$ cat config.mk
export PLATFORM = asap7
export DESIGN_NAME = image_read_seq_flat
export DESIGN_NICKNAME = d
export VERILOG_FILES = /design/src/rtl/image_read_seq_if.sv /design/src/rtl/image_read_seq.sv /design/src/flat_wrapper.sv
export SDC_FILE = /design/constraint.sdc
export NUM_CORES = 1
export LEC_CHECK = 0
export BUFFER_PORTS_ARGS = -buffer_cell BUFx2_ASAP7_75t_R
export CORE_MARGIN = 2
export CORE_UTILIZATION = 54
export CORNER = WC
export CTS_CLUSTER_DIAMETER = 25
export CTS_CLUSTER_SIZE = 14
export DETAILED_ROUTE_END_ITERATION = 7
export PLACE_DENSITY_LB_ADDON = 0.12
export SLEW_MARGIN = 20
export SYNTH_ARGS = -nofsm -noshare
export SYNTH_HDL_FRONTEND = slang
export SYNTH_SLANG_ARGS = --single-unit
export TNS_END_PERCENT = 100
$ cat constraint.sdc
# times in ps, capacitances in fF
create_clock -name clk -period 454 [get_ports clk]
set_clock_uncertainty 5 [all_clocks]
set_input_delay 22.7 -clock clk [delete_from_list [all_inputs] [get_ports clk]]
set_output_delay 22.7 -clock clk [all_outputs]
set_load 3 [all_outputs]
$ cat src/rtl/image_read_seq_if.sv
// Control handshake and RAM read bus of image_read_seq.
// master = sequencer side, slave = frame controller / pixel consumer side.
interface image_read_seq_if #(
    parameter int ROWS     = 8,
    parameter int COLS     = 8,
    parameter int CHANNELS = 3
);
    localparam int N  = ROWS * COLS * CHANNELS;
    localparam int AW = $clog2(N);
    localparam int RW = $clog2(ROWS);
    localparam int CW = $clog2(COLS);
    localparam int KW = (CHANNELS > 1) ? $clog2(CHANNELS) : 1;

    logic          start;
    logic          mode;
    logic          stall;
    logic          data_done;
    logic          busy;
    logic          enable_a;
    logic [AW-1:0] addr;
    logic [AW-1:0] addr_dly;
    logic          valid_dly;
    logic [RW-1:0] row_dly;
    logic [CW-1:0] col_dly;
    logic [KW-1:0] cha_dly;
    logic          data_rdy;

    modport master (
        input  start, mode, stall, data_done,
        output busy, enable_a, addr, addr_dly, valid_dly,
               row_dly, col_dly, cha_dly, data_rdy
    );

    modport slave (
        output start, mode, stall, data_done,
        input  busy, enable_a, addr, addr_dly, valid_dly,
               row_dly, col_dly, cha_dly, data_rdy
    );
endinterface

$ cat src/rtl/image_read_seq.sv
// Read-address sequencer for a ROWS x COLS x CHANNELS frame buffer with MEM_LAT read latency.
// Optional IMG_READ_SEQ_PERF_EN adds a saturating frame_cycles counter of READ+DRAIN cycles.
module image_read_seq #(
    parameter int ROWS     = 8,
    parameter int COLS     = 8,
    parameter int CHANNELS = 3,
    parameter int MEM_LAT  = 2
) (
    input  logic             clk,
    input  logic             reset,
    image_read_seq_if.master bus
`ifdef IMG_READ_SEQ_PERF_EN
    ,
    output logic [15:0]      frame_cycles
`endif
);
    localparam int N  = ROWS * COLS * CHANNELS;
    localparam int AW = $clog2(N);
    localparam int RW = $clog2(ROWS);
    localparam int CW = $clog2(COLS);
    localparam int KW = (CHANNELS > 1) ? $clog2(CHANNELS) : 1;
    localparam int DW = $clog2(MEM_LAT + 1);

    typedef enum logic [1:0] {IDLE, READ, DRAIN, WAIT} state_t;

    typedef struct packed {
        logic          valid;
        logic [AW-1:0] addr;
        logic [RW-1:0] row;
        logic [CW-1:0] col;
        logic [KW-1:0] cha;
    } stage_t;

    state_t        state, state_nxt;
    logic [DW-1:0] drain_cnt;
    logic [RW-1:0] row, row_nxt;
    logic [CW-1:0] col, col_nxt;
    logic [KW-1:0] cha, cha_nxt;
    logic          mode_q;
    logic          enable_c;
    logic          start_acc;
    logic          row_wrap, col_wrap, cha_wrap, last_coord;
    logic [AW-1:0] addr_c;
    stage_t        pipe [MEM_LAT];

    assign start_acc  = (state == IDLE) && bus.start && !bus.data_done;
    assign row_wrap   = (row == RW'(ROWS - 1));
    assign col_wrap   = (col == CW'(COLS - 1));
    assign cha_wrap   = (cha == KW'(CHANNELS - 1));
    assign last_coord = row_wrap && col_wrap && cha_wrap;
    assign addr_c     = AW'(cha) * AW'(ROWS * COLS) + AW'(row) * AW'(COLS) + AW'(col);

    always_ff @(posedge clk or negedge reset) begin
        if (!reset) state <= IDLE;
        else        state <= state_nxt;
    end

    always_comb begin
        state_nxt = state;
        enable_c  = 1'b0;
        case (state)
            IDLE:  if (start_acc) state_nxt = READ;
            READ: begin
                enable_c = !bus.stall;
                if (enable_c && last_coord) state_nxt = DRAIN;
            end
            DRAIN: if (drain_cnt == DW'(MEM_LAT - 1)) state_nxt = WAIT;
            WAIT:  if (bus.data_done) state_nxt = IDLE;
            default: state_nxt = IDLE;
        endcase
    end

    always_ff @(posedge clk or negedge reset) begin
        if (!reset)               drain_cnt <= '0;
        else if (state == DRAIN)  drain_cnt <= drain_cnt + DW'(1);
        else                      drain_cnt <= '0;
    end

    // Planar walks col->row->cha, interleaved walks cha->col->row; carries ripple on wrap.
    always_comb begin
        row_nxt = row;
        col_nxt = col;
        cha_nxt = cha;
        if (!mode_q) begin
            col_nxt = col_wrap ? '0 : col + CW'(1);
            if (col_wrap) begin
                row_nxt = row_wrap ? '0 : row + RW'(1);
                if (row_wrap) cha_nxt = cha_wrap ? '0 : cha + KW'(1);
            end
        end else begin
            cha_nxt = cha_wrap ? '0 : cha + KW'(1);
            if (cha_wrap) begin
                col_nxt = col_wrap ? '0 : col + CW'(1);
                if (col_wrap) row_nxt = row_wrap ? '0 : row + RW'(1);
            end
        end
    end

    always_ff @(posedge clk or negedge reset) begin
        if (!reset) begin
            row    <= '0;
            col    <= '0;
            cha    <= '0;
            mode_q <= 1'b0;
        end else if (start_acc) begin
            row    <= '0;
            col    <= '0;
            cha    <= '0;
            mode_q <= bus.mode;
        end else if (enable_c) begin
            row <= row_nxt;
            col <= col_nxt;
            cha <= cha_nxt;
        end
    end

    // Free-running alignment line so *_dly lines up with RAM data regardless of stall.
    always_ff @(posedge clk or negedge reset) begin
        if (!reset) begin
            for (int i = 0; i < MEM_LAT; i++) pipe[i] <= '0;
        end else begin
            pipe[0] <= '{valid: enable_c, addr: addr_c, row: row, col: col, cha: cha};
            for (int i = 1; i < MEM_LAT; i++) pipe[i] <= pipe[i-1];
        end
    end

    assign bus.enable_a  = enable_c;
    assign bus.addr      = addr_c;
    assign bus.busy      = (state == READ) || (state == DRAIN);
    assign bus.data_rdy  = (state == WAIT);
    assign bus.valid_dly = pipe[MEM_LAT-1].valid;
    assign bus.addr_dly  = pipe[MEM_LAT-1].addr;
    assign bus.row_dly   = pipe[MEM_LAT-1].row;
    assign bus.col_dly   = pipe[MEM_LAT-1].col;
    assign bus.cha_dly   = pipe[MEM_LAT-1].cha;

`ifdef IMG_READ_SEQ_PERF_EN
    always_ff @(posedge clk or negedge reset) begin
        if (!reset)
            frame_cycles <= '0;
        else if (start_acc)
            frame_cycles <= '0;
        else if (((state == READ) || (state == DRAIN)) && (frame_cycles != 16'hFFFF))
            frame_cycles <= frame_cycles + 16'd1;
    end
`endif
endmodule
$ cat src/flat_wrapper.sv
// flat-port wrapper written by rule: the top's interface ports become plain ports
module image_read_seq_flat 
#(
    parameter int ROWS     = 8,
    parameter int COLS     = 8,
    parameter int CHANNELS = 3,
    parameter int MEM_LAT  = 2
)
  (clk, reset, bus_start, bus_mode, bus_stall, bus_data_done, bus_busy, bus_enable_a, bus_addr, bus_addr_dly, bus_valid_dly, bus_row_dly, bus_col_dly, bus_cha_dly, bus_data_rdy);
  image_read_seq_if #(.ROWS(ROWS), .COLS(COLS), .CHANNELS(CHANNELS)) bus_i ();
  input  logic clk;
  input  logic reset;
  input wire logic [$bits(bus_i.start)-1:0] bus_start;
  input wire logic [$bits(bus_i.mode)-1:0] bus_mode;
  input wire logic [$bits(bus_i.stall)-1:0] bus_stall;
  input wire logic [$bits(bus_i.data_done)-1:0] bus_data_done;
  output wire logic [$bits(bus_i.busy)-1:0] bus_busy;
  output wire logic [$bits(bus_i.enable_a)-1:0] bus_enable_a;
  output wire logic [$bits(bus_i.addr)-1:0] bus_addr;
  output wire logic [$bits(bus_i.addr_dly)-1:0] bus_addr_dly;
  output wire logic [$bits(bus_i.valid_dly)-1:0] bus_valid_dly;
  output wire logic [$bits(bus_i.row_dly)-1:0] bus_row_dly;
  output wire logic [$bits(bus_i.col_dly)-1:0] bus_col_dly;
  output wire logic [$bits(bus_i.cha_dly)-1:0] bus_cha_dly;
  output wire logic [$bits(bus_i.data_rdy)-1:0] bus_data_rdy;
  assign bus_i.start = bus_start;
  assign bus_i.mode = bus_mode;
  assign bus_i.stall = bus_stall;
  assign bus_i.data_done = bus_data_done;
  assign bus_busy = bus_i.busy;
  assign bus_enable_a = bus_i.enable_a;
  assign bus_addr = bus_i.addr;
  assign bus_addr_dly = bus_i.addr_dly;
  assign bus_valid_dly = bus_i.valid_dly;
  assign bus_row_dly = bus_i.row_dly;
  assign bus_col_dly = bus_i.col_dly;
  assign bus_cha_dly = bus_i.cha_dly;
  assign bus_data_rdy = bus_i.data_rdy;
  image_read_seq #(.ROWS(ROWS), .COLS(COLS), .CHANNELS(CHANNELS), .MEM_LAT(MEM_LAT)) u_core (.clk(clk), .reset(reset), .bus(bus_i));
endmodule
==> results of run 1 <==
## tightest hold or removal path, cell delays in order
cell and delay (ps):
BUFx2 19, BUFx2 23, BUFx2 23, BUFx2 39
## repair_timing
item | 4_1_cts | 5_1_grt
hold buffers | 8 | 0
endpoints found under the hold margin | 33 | 0
setup buffers | 0 | 0
## power groups by stage
stage / registers [mW] / logic, mW / clock network, mW
after global routing: 0.0842 / 0.0994 / 0.0437
after global placement: 0.0838 / 0.0928 / 0
after detailed placement: 0.0844 / 0.0942 / 0
final: 0.0829 / 0.0942 / 0.0409
after floorplan: 0.0818 / 0.0793 / 0
after CTS: 0.0829 / 0.0952 / 0.0416
## sequential cells by signal (all words and copies together) (netlist names)
| name | flops |
|---|---|
| u_core.pipe | 9 |
| u_core.bus.addr_dly | 8 |
| u_core.col | 3 |
| u_core.row | 3 |
| u_core.cha | 2 |
| u_core.drain_cnt | 2 |
| u_core.state | 2 |
| u_core.bus.valid_dly | 1 |
| u_core.mode_q | 1 |
## path summary, 6_finish.rpt
kind | from | end | slack [ps] | cells past startpoint
min in group clk | bus_stall | u_core.state[1] | 13 | 4
max in group asynchronous | reset | u_core.col[0] | 312 | 5
worst min register to register | u_core.pipe[30] | u_core.bus.addr_dly[5] | 56 | 1
worst max-delay path | u_core.state[1] | bus_enable_a | 45 | 4
worst min-delay path | reset | u_core.pipe[31] | 4 | 4
worst max register to register | u_core.col[0] | u_core.state[1] | 59 | 4
## routing by layer
metal  up-vias  share of wire (%)  routed length (um)  global-route usage, %
M5           0                5.7                  20                   1.72
M6           0                  0                   0                      0
M3          91                 47                 166                   8.54
M1         506                  -                   -                      -
M4          21                 13                  46                   2.70
M2         706                 34                 118                   8.70
M7           -                  0                   0                      0
## cells in the mapped netlist, drive strengths merged
master	count	area (um2)
NAND2	2	0.175
AND5	1	0.117
OR3	8	0.700
OR5	1	0.117
AND3	8	0.700
DFFASRHQN	31	11.8
OA31	2	0.437
AOI22	1	0.146
INV	34	1.55
AO21	3	0.277
NOR2	2	0.175
OAI21	2	0.233
AND2	1	0.0875
OR4	6	0.612
BUF	20	1.52
AO31	4	0.933
OA21	4	0.408
TIEHI	1	0.0437
AOI21	3	0.350
XOR2	2	0.321
OR2	2	0.175
## cells by family (layout without fill, tap and decap cells)
group | after synthesis | in the layout | share of synthesized area (%)
buffers and inverters | 54 | 84 | 14.7
DFF | 31 | 31 | 56.4
and+or+nand+nor | 31 | 31 | 13.7
AOI/OAI and AO/OA | 19 | 19 | 13.4
xor gates and xnor gates | 2 | 2 | 1.54
other | 1 | 31 | 0.210
## per-stage QoR
step,hold slack (ps),instances,utilization [%]
final,4.45,242,70.5
after global routing,3.42,242,70.5
after CTS,3.34,242,70.5
after detailed placement,50.8,227,66.9
after global placement,49.4,227,66.9
after floorplan,-10.5,168,-
## final cells by class
type | count | share of cell area (%)
multi-input cells | 52 | 23.1
tie cells | 31 | 5.26
repair buffers | 43 | 12.2
clock buffers | 7 | 2.88
flip-flops and latches | 31 | 45.6
inverters | 34 | 6.00
well taps | 44 | 4.98
==> out/qor.csv, run 1 <==
stage,metric,value,unit
status,status,"complete, no violations",
power,Int Pwr,0.130,mW
placement,hpwl dp,277,um
worst_setup_path,Worst EP arrival,381,ps
power,Leak,238,nW
synthesis,Syn Area/Cell,0.151,um2
sta,Setup WS post-layout,45.4,ps
worst_setup_path,Crit-path slowest cell,DFFASRHQNx1,
final_layout,most frequent cells in the layout,"48 x BUFx2, 32 x INVx1, 31 x DFFASRHQNx1, 31 x TIEHIx1",
clock_network,"Reg clk slew, reported paths",40,ps
sta,part of the cycle the worst path needs,90.0,%
clock_network,CTS Buf Count,5,
sta,Fin Setup TNS,0,ps
worst_setup_path,critical path's top delay family,buffers and inverters,
grt,first-pass GRT wire length,591,um
clock_network,cts repair resizes,0,
final_layout,fin nets,204,
worst_setup_path,Worst setup SP type,flip-flop,
sta,"Hold Vio Cnt, Final",0,
detailed_routing,final wirelength,351,um
power,Logic pwr share,43.2,%
synthesis,"Seq/Total Area, Yosys",56.4,%
sta,Worst Max-Slew Pin Slew,162,ps
grt,all-layer global routing usage,4.41,%
clock_network,Worst-Skew Late Latency,72,ps
sta,relative slew slack,49.3,%
clock_network,TritonCTS clock tree,built,
power,clock network power share,18.8,%
final_layout,post-route cell area,25.8,um2
sta,RSZ-0062 raised after global routing,no,
detailed_routing,via count,1324,
synthesis,yosys warns,1,
detailed_routing,# DRC,0,
grt,global route total overflow,0,
final_layout,"most common cell after layout, fill and taps aside",BUFx2,
floorplanning,# IOs,34,
synthesis,area of the mapped netlist,20.8,um2
placement,DP Area,24.5,um2
hold_path,worst min path class,input port to async pin,
floorplanning,chip width,10.2,um
detailed_routing,drt pass-1 iters,3,
synthesis,Synth cell types,26,
worst_setup_path,element type at the critical path end,output port,
worst_setup_path,max incr delay on CP,109,ps
worst_setup_path,critical path type,flip-flop to output port,
power,switching fraction of total power,40.3,%
final_layout,share of cells above drive strength 1,34.3,%
sta,final setup vio count,0,
power,Worst VDD drop,2.61,mV
flow_run,Max Cap Viol,0,
final_layout,ant diodes,0,
final_layout,area delta synth->final,23.8,%
clock_network,worst-case clock buffer depth,2,
placement,global placement routability congestion,0.506,
sta,Final Slew Violations,0,
detailed_routing,final antenna-violating net count,0,
power,Power per Cell Area,8460,nW/um2
floorplanning,total core area,36.6,um2
detailed_routing,wire per inst,1.45,um
floorplanning,num rows,22,
worst_setup_path,worst path bufs/invs,3,
floorplanning,die span in y,10.2,um
detailed_routing,Via density,5.47,
detailed_routing,initial DRC count,47,
floorplanning,initial core utilization,56.9,%
floorplanning,total die area,104,um2
clock_network,CTS H-tree depth,2,
worst_setup_path,CP Cell Sequence,INVx2 -> OR3x1 -> INVx4 -> BUFx2,
final_layout,Multi-input gate area,5.96,um2
final_layout,Seq. cell area,11.8,um2
clock_network,Root Buffer,BUFx2,
placement,IO buf count,33,
synthesis,Syn Inst Count,138,
grt,vias in the first global route,1251,
power,Power Total,0.218,mW
placement,pre-CTS setup slack,66.6,ps
power,Psw,0.0877,mW
synthesis,Synth Register Bits,31,
sta,fmax,2.45,GHz
worst_setup_path,Worst EP required,426,ps
grt,pin count of the biggest net entering global routing,26,
clock_network,CTS Sinks,31,
final_layout,Fillers,174,
sta,fin crit period,409,ps
power,Seq pwr share,38.0,%
worst_setup_path,worst-path fanout max,9,
Note: power is estimated with default switching activity, not from simulation.
==> run 2, diff against run 1 <==
--- a/config.mk
+++ b/config.mk
@@ -6,13 +6,14 @@
 export NUM_CORES = 1
 export LEC_CHECK = 0
 export BUFFER_PORTS_ARGS = -buffer_cell BUFx2_ASAP7_75t_R
-export CORE_MARGIN = 2
+export CORE_MARGIN = 2.5
 export CORE_UTILIZATION = 54
 export CORNER = WC
 export CTS_CLUSTER_DIAMETER = 25
 export CTS_CLUSTER_SIZE = 14
 export DETAILED_ROUTE_END_ITERATION = 7
-export PLACE_DENSITY_LB_ADDON = 0.12
+export PLACE_DENSITY = 0.79
+export SETUP_SLACK_MARGIN = 15.0
 export SLEW_MARGIN = 20
 export SYNTH_ARGS = -nofsm -noshare
 export SYNTH_HDL_FRONTEND = slang
==> run 2 against run 1 <==
Non-clock buffer count grew 1. Core utilization grew 0.12 points. Worst hold slack gained 4.5 ps. Die area grew 21%. Maximum frequency shrank 2.8%. Register-to-register slack is essentially flat. Via count shrank 2.3%. Largest cell class unchanged. Sequential cell count is the same. Global-route usage shrank 0.69 points. Worst setup slack lost 12 ps.
==> out/qor.csv, run 2 (same netlist as run 1, synthesis figures left out) <==
stage,metric,value,unit,change
power,clock network power share,17.9,%,-0.9 points
floorplanning,# IOs,34,,unchanged
power,Int Pwr,0.128,mW,-1.8%
floorplanning,total die area,126,um2,+21%
detailed_routing,final wirelength,371,um,+5.7%
grt,all-layer global routing usage,3.71,%,-0.69 points
sta,final hold slack,8.96,ps,+4.51 ps
worst_setup_path,Worst setup SP type,flip-flop,,
grt,GR M2 Demand/Resource,7.31,%,-1.4 points
worst_setup_path,Worst EP required,426,ps,about the same
flow_run,Max Cap Viol,0,,unchanged
floorplanning,chip width,11.2,um,+9.8%
worst_setup_path,r2r worst-path depth,4,,unchanged
grt,M4 Usage GRT,3.08,%,+0.38 points
grt,global routing usage on M3,7.02,%,-1.5 points
floorplanning,die span in y,11.2,um,+9.8%
status,status,"complete, no violations",,
power,Psw,0.0885,mW,+0.90%
worst_setup_path,instance count on the critical path,3,,-1
clock_network,Root Buffer,BUFx2,,
worst_setup_path,critical path's top delay family,flip-flops,,
grt,vias in the first global route,1224,,-2.2%
placement,global placement routability congestion,0.497,,-1.9%
detailed_routing,final antenna-violating net count,0,,unchanged
power,Logic pwr share,43.3,%,about the same
worst_setup_path,Worst Setup SP,u_core.state[0],,
floorplanning,total core area,36.6,um2,unchanged
final_layout,ant diodes,0,,unchanged
power,switching fraction of total power,40.9,%,+0.66 points
clock_network,CTS H-tree depth,2,,unchanged
sta,Fin Setup TNS,0,ps,unchanged
final_layout,Reg with most FFs,u_core.pipe,,
final_layout,fin nets,205,,+0.49%
detailed_routing,wire per inst,1.52,um,+4.8%
sta,relative slew slack,44.1,%,-5.1 points
clock_network,worst-case clock buffer depth,2,,unchanged
grt,pin count of the biggest net entering global routing,29,,+12%
sta,fmax,2.38,GHz,-2.8%
worst_setup_path,Critical Path End,bus_enable_a,,
detailed_routing,drt pass-1 iters,2,,-1
placement,hpwl dp,290,um,+4.5%
sta,RSZ-0062 raised after global routing,no,,
clock_network,Worst-Skew Late Latency,73,ps,about the same
floorplanning,initial core utilization,56.9,%,unchanged
sta,Worst Max-Slew Pin Slew,179,ps,+16.4 ps
floorplanning,num rows,22,,unchanged
sta,part of the cycle the worst path needs,92.6,%,+2.6 points
clock_network,"Reg clk slew, reported paths",41,ps,+2 ps
clock_network,CTS Buf Count,5,,unchanged
worst_setup_path,FF-to-FF Start,u_core.state[0],,
worst_setup_path,max incr delay on CP,130,ps,+21 ps
power,Worst VDD drop,2.30,mV,-12%
worst_setup_path,CP Cell Sequence,OR3x1 -> INVx4 -> BUFx2,,
sta,fin crit period,420,ps,+11.8 ps
clock_network,CTS Sinks,31,,unchanged
clock_network,Post-CTS Setup Bufs,0,,unchanged
worst_setup_path,Crit Reg-Reg Endpoint,u_core.row[2],,
sta,"Hold Vio Cnt, Final",0,,unchanged
power,Seq pwr share,38.8,%,+0.8 points
clock_network,TritonCTS clock tree,built,,
placement,pre-CTS setup slack,66.5,ps,-0.0439 ps
final_layout,final std cells w/o fill,244,,+0.83%
worst_setup_path,critical path type,flip-flop to output port,,
final_layout,share of cells above drive strength 1,35.0,%,+0.66 points
detailed_routing,# DRC,0,,unchanged
worst_setup_path,worst-path fanout max,9,,unchanged
grt,first-pass GRT wire length,593,um,+0.34%
worst_setup_path,Crit-path slowest cell,DFFASRHQNx1,,
grt,busiest grt layer,M2,,
detailed_routing,initial DRC count,26,,-45%
final_layout,max reg flops,9,,unchanged
power,Power per Cell Area,8380,nW/um2,-0.89%
sta,Final Slew Violations,0,,unchanged
worst_setup_path,R2R Setup Slk,58,ps,about the same
power,Leak,238,nW,-0.20%
sta,Setup WS post-layout,33.6,ps,-11.8 ps
final_layout,area delta synth->final,24.0,%,
final_layout,Fillers,192,,+10%
placement,IO buf count,33,,unchanged
final_layout,most frequent cells in the layout,"51 x BUFx2, 32 x INVx1, 31 x DFFASRHQNx1, 31 x TIEHIx1",,
sta,final setup vio count,0,,unchanged
detailed_routing,via count,1294,,-2.3%
worst_setup_path,worst path bufs/invs,2,,-1
worst_setup_path,Worst EP arrival,393,ps,+12 ps
final_layout,"most common cell after layout, fill and taps aside",BUFx2,,
detailed_routing,Via density,5.30,,-3.1%
placement,Post-Place Cells,227,,unchanged
grt,global route total overflow,0,,unchanged
worst_setup_path,element type at the critical path end,output port,,
hold_path,worst min path class,input port to flip-flop,,
run 2: cell types whose count changed in the layout (fill, tap and decap cells not counted):
cell / before / now
BUFx2: 48 / 51
BUFx8: 1 / 0
run 2: final cells by class:
class                      count  area [um2]  area share (%)
tap                           44        1.28            4.97
timing repair buffer          44        3.21            12.4
multi-input combinational     52        5.96            23.1
inverter                      34        1.55            5.99
sequential                    31        11.8            45.5
clock buffer                   8       0.714            2.77
tie                           31        1.36            5.25
run 2: metrics by stage:
stage	power, mW	area, um2	util [%]
after floorplan	0.161	22.1	-
after global placement	0.177	24.5	66.9
after detailed placement	0.179	24.5	66.9
after CTS	0.218	25.8	70.6
after global routing	0.225	25.8	70.6
final	0.216	25.8	70.6
run 2: power groups by stage:
stage               registers (mW)  clock network (mW)  logic (mW)
detailed placement          0.0852                   0      0.0936
global route                0.0850              0.0411      0.0993
floorplan                   0.0818                   0      0.0793
global placement            0.0847                   0      0.0924
CTS                         0.0837              0.0392      0.0950
finish                      0.0839              0.0388      0.0938
run 2: how the worst min path moves through the flow:
stage,start,to,slack [ps],cells past startpoint
2_1_floorplan,reset,u_core.bus.addr_dly[0],-11,0
3_5_place_dp,bus_data_done,u_core.state[1],52,2
4_1_cts,bus_stall,u_core.state[1],7,4
5_1_grt,bus_stall,u_core.state[1],7,4
3_3_place_gp,bus_data_done,u_core.state[1],49,2
6_report,bus_stall,u_core.state[1],9,4
run 2: timing repair:
| action | in CTS | in global routing |
|---|---|---|
| hold buffers | 9 | 0 |
| gates resized for setup | 0 | 0 |
| endpoints found under the hold margin | 33 | 0 |
run 2: routing by layer:
metal / part of all wire [%] / routed length [um]
M6: 0 / 0
M3: 47 / 175
M5: 1.9 / 7
M7: 0 / 0
M2: 35 / 130
M4: 16 / 58
run 2: worst min-delay path: cells and delay by family:
family	cells	cell delay, ps
buffers and inverters	1	21
AOI/OAI and AO/OA	2	42
and+or+nand+nor	1	29
==> run 3, diff against run 2 <==
--- a/config.mk
+++ b/config.mk
@@ -5,14 +5,15 @@
 export SDC_FILE = /design/constraint.sdc
 export NUM_CORES = 1
 export LEC_CHECK = 0
+export ABC_AREA = 1
 export BUFFER_PORTS_ARGS = -buffer_cell BUFx2_ASAP7_75t_R
 export CORE_MARGIN = 2.5
-export CORE_UTILIZATION = 54
+export CORE_UTILIZATION = 56
 export CORNER = WC
 export CTS_CLUSTER_DIAMETER = 25
 export CTS_CLUSTER_SIZE = 14
 export DETAILED_ROUTE_END_ITERATION = 7
-export PLACE_DENSITY = 0.79
+export PLACE_DENSITY = 0.8
 export SETUP_SLACK_MARGIN = 15.0
 export SLEW_MARGIN = 20
 export SYNTH_ARGS = -nofsm -noshare
==> run 3 against run 2 <==
Cell area grew 12%. Global-route usage grew 0.28 points. Worst hold slack lost 6.5 ps. Largest cell class unchanged. Sequential power grew 39%. Critical path depth grew 2.
==> out/qor.csv, run 3 <==
stage,metric,value,unit,change
status,status,"complete, no violations",,
clock_network,cts repair resizes,0,,unchanged
floorplanning,num rows,23,,+4.5%
clock_network,CTS Sinks,31,,unchanged
synthesis,Synth Register Bits,31,,unchanged
detailed_routing,wire per inst,1.49,um,-2.3%
sta,"Hold Vio Cnt, Final",0,,unchanged
placement,IO buf count,33,,unchanged
grt,pin count of the biggest net entering global routing,20,,-31%
power,Leak,245,nW,+2.9%
sta,Setup WS post-layout,36.6,ps,+3.05 ps
floorplanning,# IOs,34,,unchanged
floorplanning,total core area,40.2,um2,+10%
final_layout,post-route cell area,29.0,um2,+12%
sta,Fin Setup TNS,0,ps,unchanged
final_layout,most frequent cells in the layout,"47 x BUFx2, 34 x INVx1, 31 x DFFASRHQNx1, 31 x TIEHIx1, 23 x NAND2x1",,
final_layout,max reg flops,9,,unchanged
power,Psw,0.148,mW,+67%
detailed_routing,via count,1485,,+15%
clock_network,Post-CTS Setup Bufs,0,,unchanged
synthesis,Syn Area/Cell,0.138,um2,-8.2%
worst_setup_path,FF-to-FF Start,u_core.state[0],,
sta,relative slew slack,57.6,%,+13 points
sta,fmax,2.40,GHz,+0.73%
final_layout,share of cells above drive strength 1,29.9,%,-5.1 points
clock_network,CTS H-tree depth,2,,unchanged
synthesis,top cell type's share of synthesized area,48.8,%,-7.7 points
worst_setup_path,element type at the critical path end,output port,,
synthesis,Area contributors post-synth,"DFFASRHQNx1 49%, NAND2x1 8.4%, OAI21x1 6.3%, INVx1 6.2%, BUFx2 4.8%",,
worst_setup_path,worst path bufs/invs,3,,+1
power,Power Total,0.333,mW,+54%
worst_setup_path,Worst EP required,426,ps,about the same
power,Int Pwr,0.184,mW,+44%
synthesis,"Top FF cell, synth",DFFASRHQNx1,,
power,clock network power share,12.6,%,-5.3 points
hold_path,worst min path class,input port to flip-flop,,
grt,all-layer global routing usage,3.99,%,+0.28 points
detailed_routing,# DRC,0,,unchanged
final_layout,ant diodes,0,,unchanged
sta,fin crit period,417,ps,-3.05 ps
floorplanning,total die area,134,um2,+6.3%
synthesis,leading area contributor after synthesis,DFFASRHQNx1,,
power,Seq pwr share,35.0,%,-3.8 points
floorplanning,chip width,11.6,um,+3.1%
synthesis,Syn Inst Count,174,,+26%
synthesis,synth cell count leaders,"34 x INVx1, 31 x DFFASRHQNx1, 23 x NAND2x1",,
power,Logic pwr share,52.4,%,+9.1 points
grt,global route total overflow,0,,unchanged
final_layout,Fillers,206,,+7.3%
floorplanning,die span in y,11.6,um,+3.1%
placement,hpwl dp,342,um,+18%
worst_setup_path,critical path type,flip-flop to output port,,
detailed_routing,final antenna-violating net count,0,,unchanged
clock_network,TritonCTS clock tree,built,,
clock_network,Worst-Skew Late Latency,73,ps,about the same
synthesis,asr flop ratio synth,100,%,unchanged
worst_setup_path,Worst EP arrival,390,ps,-3 ps
floorplanning,initial core utilization,59.9,%,+2.9 points
flow_run,Max Cap Viol,0,,unchanged
detailed_routing,final wirelength,416,um,+12%
worst_setup_path,CP dominant cell by count,NOR2x1,,
grt,first-pass GRT wire length,685,um,+16%
final_layout,Seq. cell area,11.8,um2,unchanged
power,switching fraction of total power,44.5,%,+3.6 points
worst_setup_path,Crit-path slowest cell,DFFASRHQNx1,,
final_layout,Final Util,72.1,%,+1.5 points
final_layout,fin nets,239,,+17%
worst_setup_path,CP Cell Sequence,INVx2 -> NOR2x1 -> NOR2x1 -> INVx1 -> BUFx2,,
grt,vias in the first global route,1408,,+15%
clock_network,"Reg clk slew, reported paths",45,ps,+3 ps
final_layout,final std cells w/o fill,280,,+15%
power,Power per Cell Area,11500,nW/um2,+37%
detailed_routing,drt pass-1 iters,2,,unchanged
clock_network,CTS Buf Count,5,,unchanged
synthesis,Synth cell types,22,,-15%
sta,Worst Max-Slew Pin Slew,136,ps,-43.2 ps
synthesis,"Seq/Total Area, Yosys",48.8,%,-7.7 points
sta,RSZ-0062 raised after global routing,no,,
worst_setup_path,max incr delay on CP,150,ps,+20 ps
sta,Final Slew Violations,0,,unchanged
final_layout,Reg with most FFs,u_core.pipe,,
worst_setup_path,worst-path fanout max,7,,-2
worst_setup_path,Worst Setup SP,u_core.state[0],,
final_layout,area delta synth->final,20.5,%,
synthesis,"count leader, synth",INVx1,,
worst_setup_path,Worst setup SP type,flip-flop,,
clock_network,worst-case clock buffer depth,2,,unchanged
placement,Post-Place Cells,265,,+17%
sta,final hold slack,2.51,ps,-6.45 ps
synthesis,area of the mapped netlist,24.1,um2,+16%
final_layout,Multi-input gate area,8.97,um2,+50%
worst_setup_path,critical path's top delay family,flip-flops,,
detailed_routing,Via density,5.30,,about the same
final_layout,"most common cell after layout, fill and taps aside",BUFx2,,
clock_network,Root Buffer,BUFx2,,
placement,pre-CTS setup slack,51.1,ps,-15.4 ps
sta,final setup vio count,0,,unchanged
power,Worst VDD drop,3.85,mV,+67%
hold_path,worst hold start,bus_data_done,,
detailed_routing,initial DRC count,33,,+27%
placement,global placement routability congestion,0.512,,+3.0%
synthesis,yosys warns,1,,unchanged
sta,part of the cycle the worst path needs,91.9,%,-0.67 points
placement,DP Area,27.7,um2,+13%
run 3: cell count changes after synthesis, moves of 3 or more:
cell / before / now
NAND2x1: 2 / 23
NAND2x2: 0 / 5
AND2x2: 1 / 4
AND3x1: 8 / 4
OR3x1: 8 / 2
OAI21x1: 2 / 13
NAND3x1: 0 / 6
NOR3x1: 0 / 3
OR4x1: 6 / 0
NOR2x1: 2 / 13
AO31x2: 4 / 0
INVx2: 1 / 6
run 3: final timing paths:
kind                                               end  slack (ps)  cells after the start
max in group asynchronous       u_core.bus.addr_dly[6]         301                      5
worst min-delay path                     u_core.mode_q           3                      4
worst min register to register  u_core.bus.addr_dly[4]          55                      1
worst max-delay path                          bus_busy          37                      5
min in group asynchronous              u_core.pipe[30]          10                      4
worst max register to register           u_core.col[0]          42                      5
run 3: worst reg2reg max path, stage by stage (launching register included):
cell	delay (ps)
DFFASRHQNx1	150
AND2x4	62
NAND2x2	48
NAND2x2	44
OAI21x1	31
OA21x2	44
run 3: final cells by class:
| class | count | area share [%] |
|---|---|---|
| Clock buffer | 8 | 2.71 |
| Timing Repair Buffer | 41 | 10.3 |
| Tie cell | 31 | 4.67 |
| Tap cell | 46 | 4.62 |
| Multi-Input combinational cell | 83 | 30.9 |
| Inverter | 40 | 6.33 |
| Sequential cell | 31 | 40.5 |
run 3: cell families after synthesis:
family	share of synthesized area, %
AOI/OAI and AO/OA	8.96
buffers and inverters	13.8
xor gates and xnor gates	1.33
DFF	48.8
other	0.182
and+or+nand+nor	26.9
run 3: repair_timing:
action | CTS | global route
hold buffers | 7 | 0
endpoints found under the setup margin | 0 | 0
endpoints found under the hold margin | 33 | 0
run 3: per-layer routing:
metal,routed length (um),share of wire (%),vias up,GRT usage [%]
M7,0,0,-,0
M6,0,0,0,0
M5,12,2.9,0,1.03
M4,49,12,19,2.34
M3,202,49,75,7.92
M2,151,36,809,8.16
M1,-,-,582,-
run 3: power groups by stage:
stage	clock network [mW]	registers [mW]	logic (mW)
after floorplan	0	0.113	0.155
after global routing	0.0443	0.118	0.185
after detailed placement	0	0.118	0.176
after global placement	0	0.118	0.173
final	0.0418	0.117	0.174
after CTS	0.0423	0.117	0.177
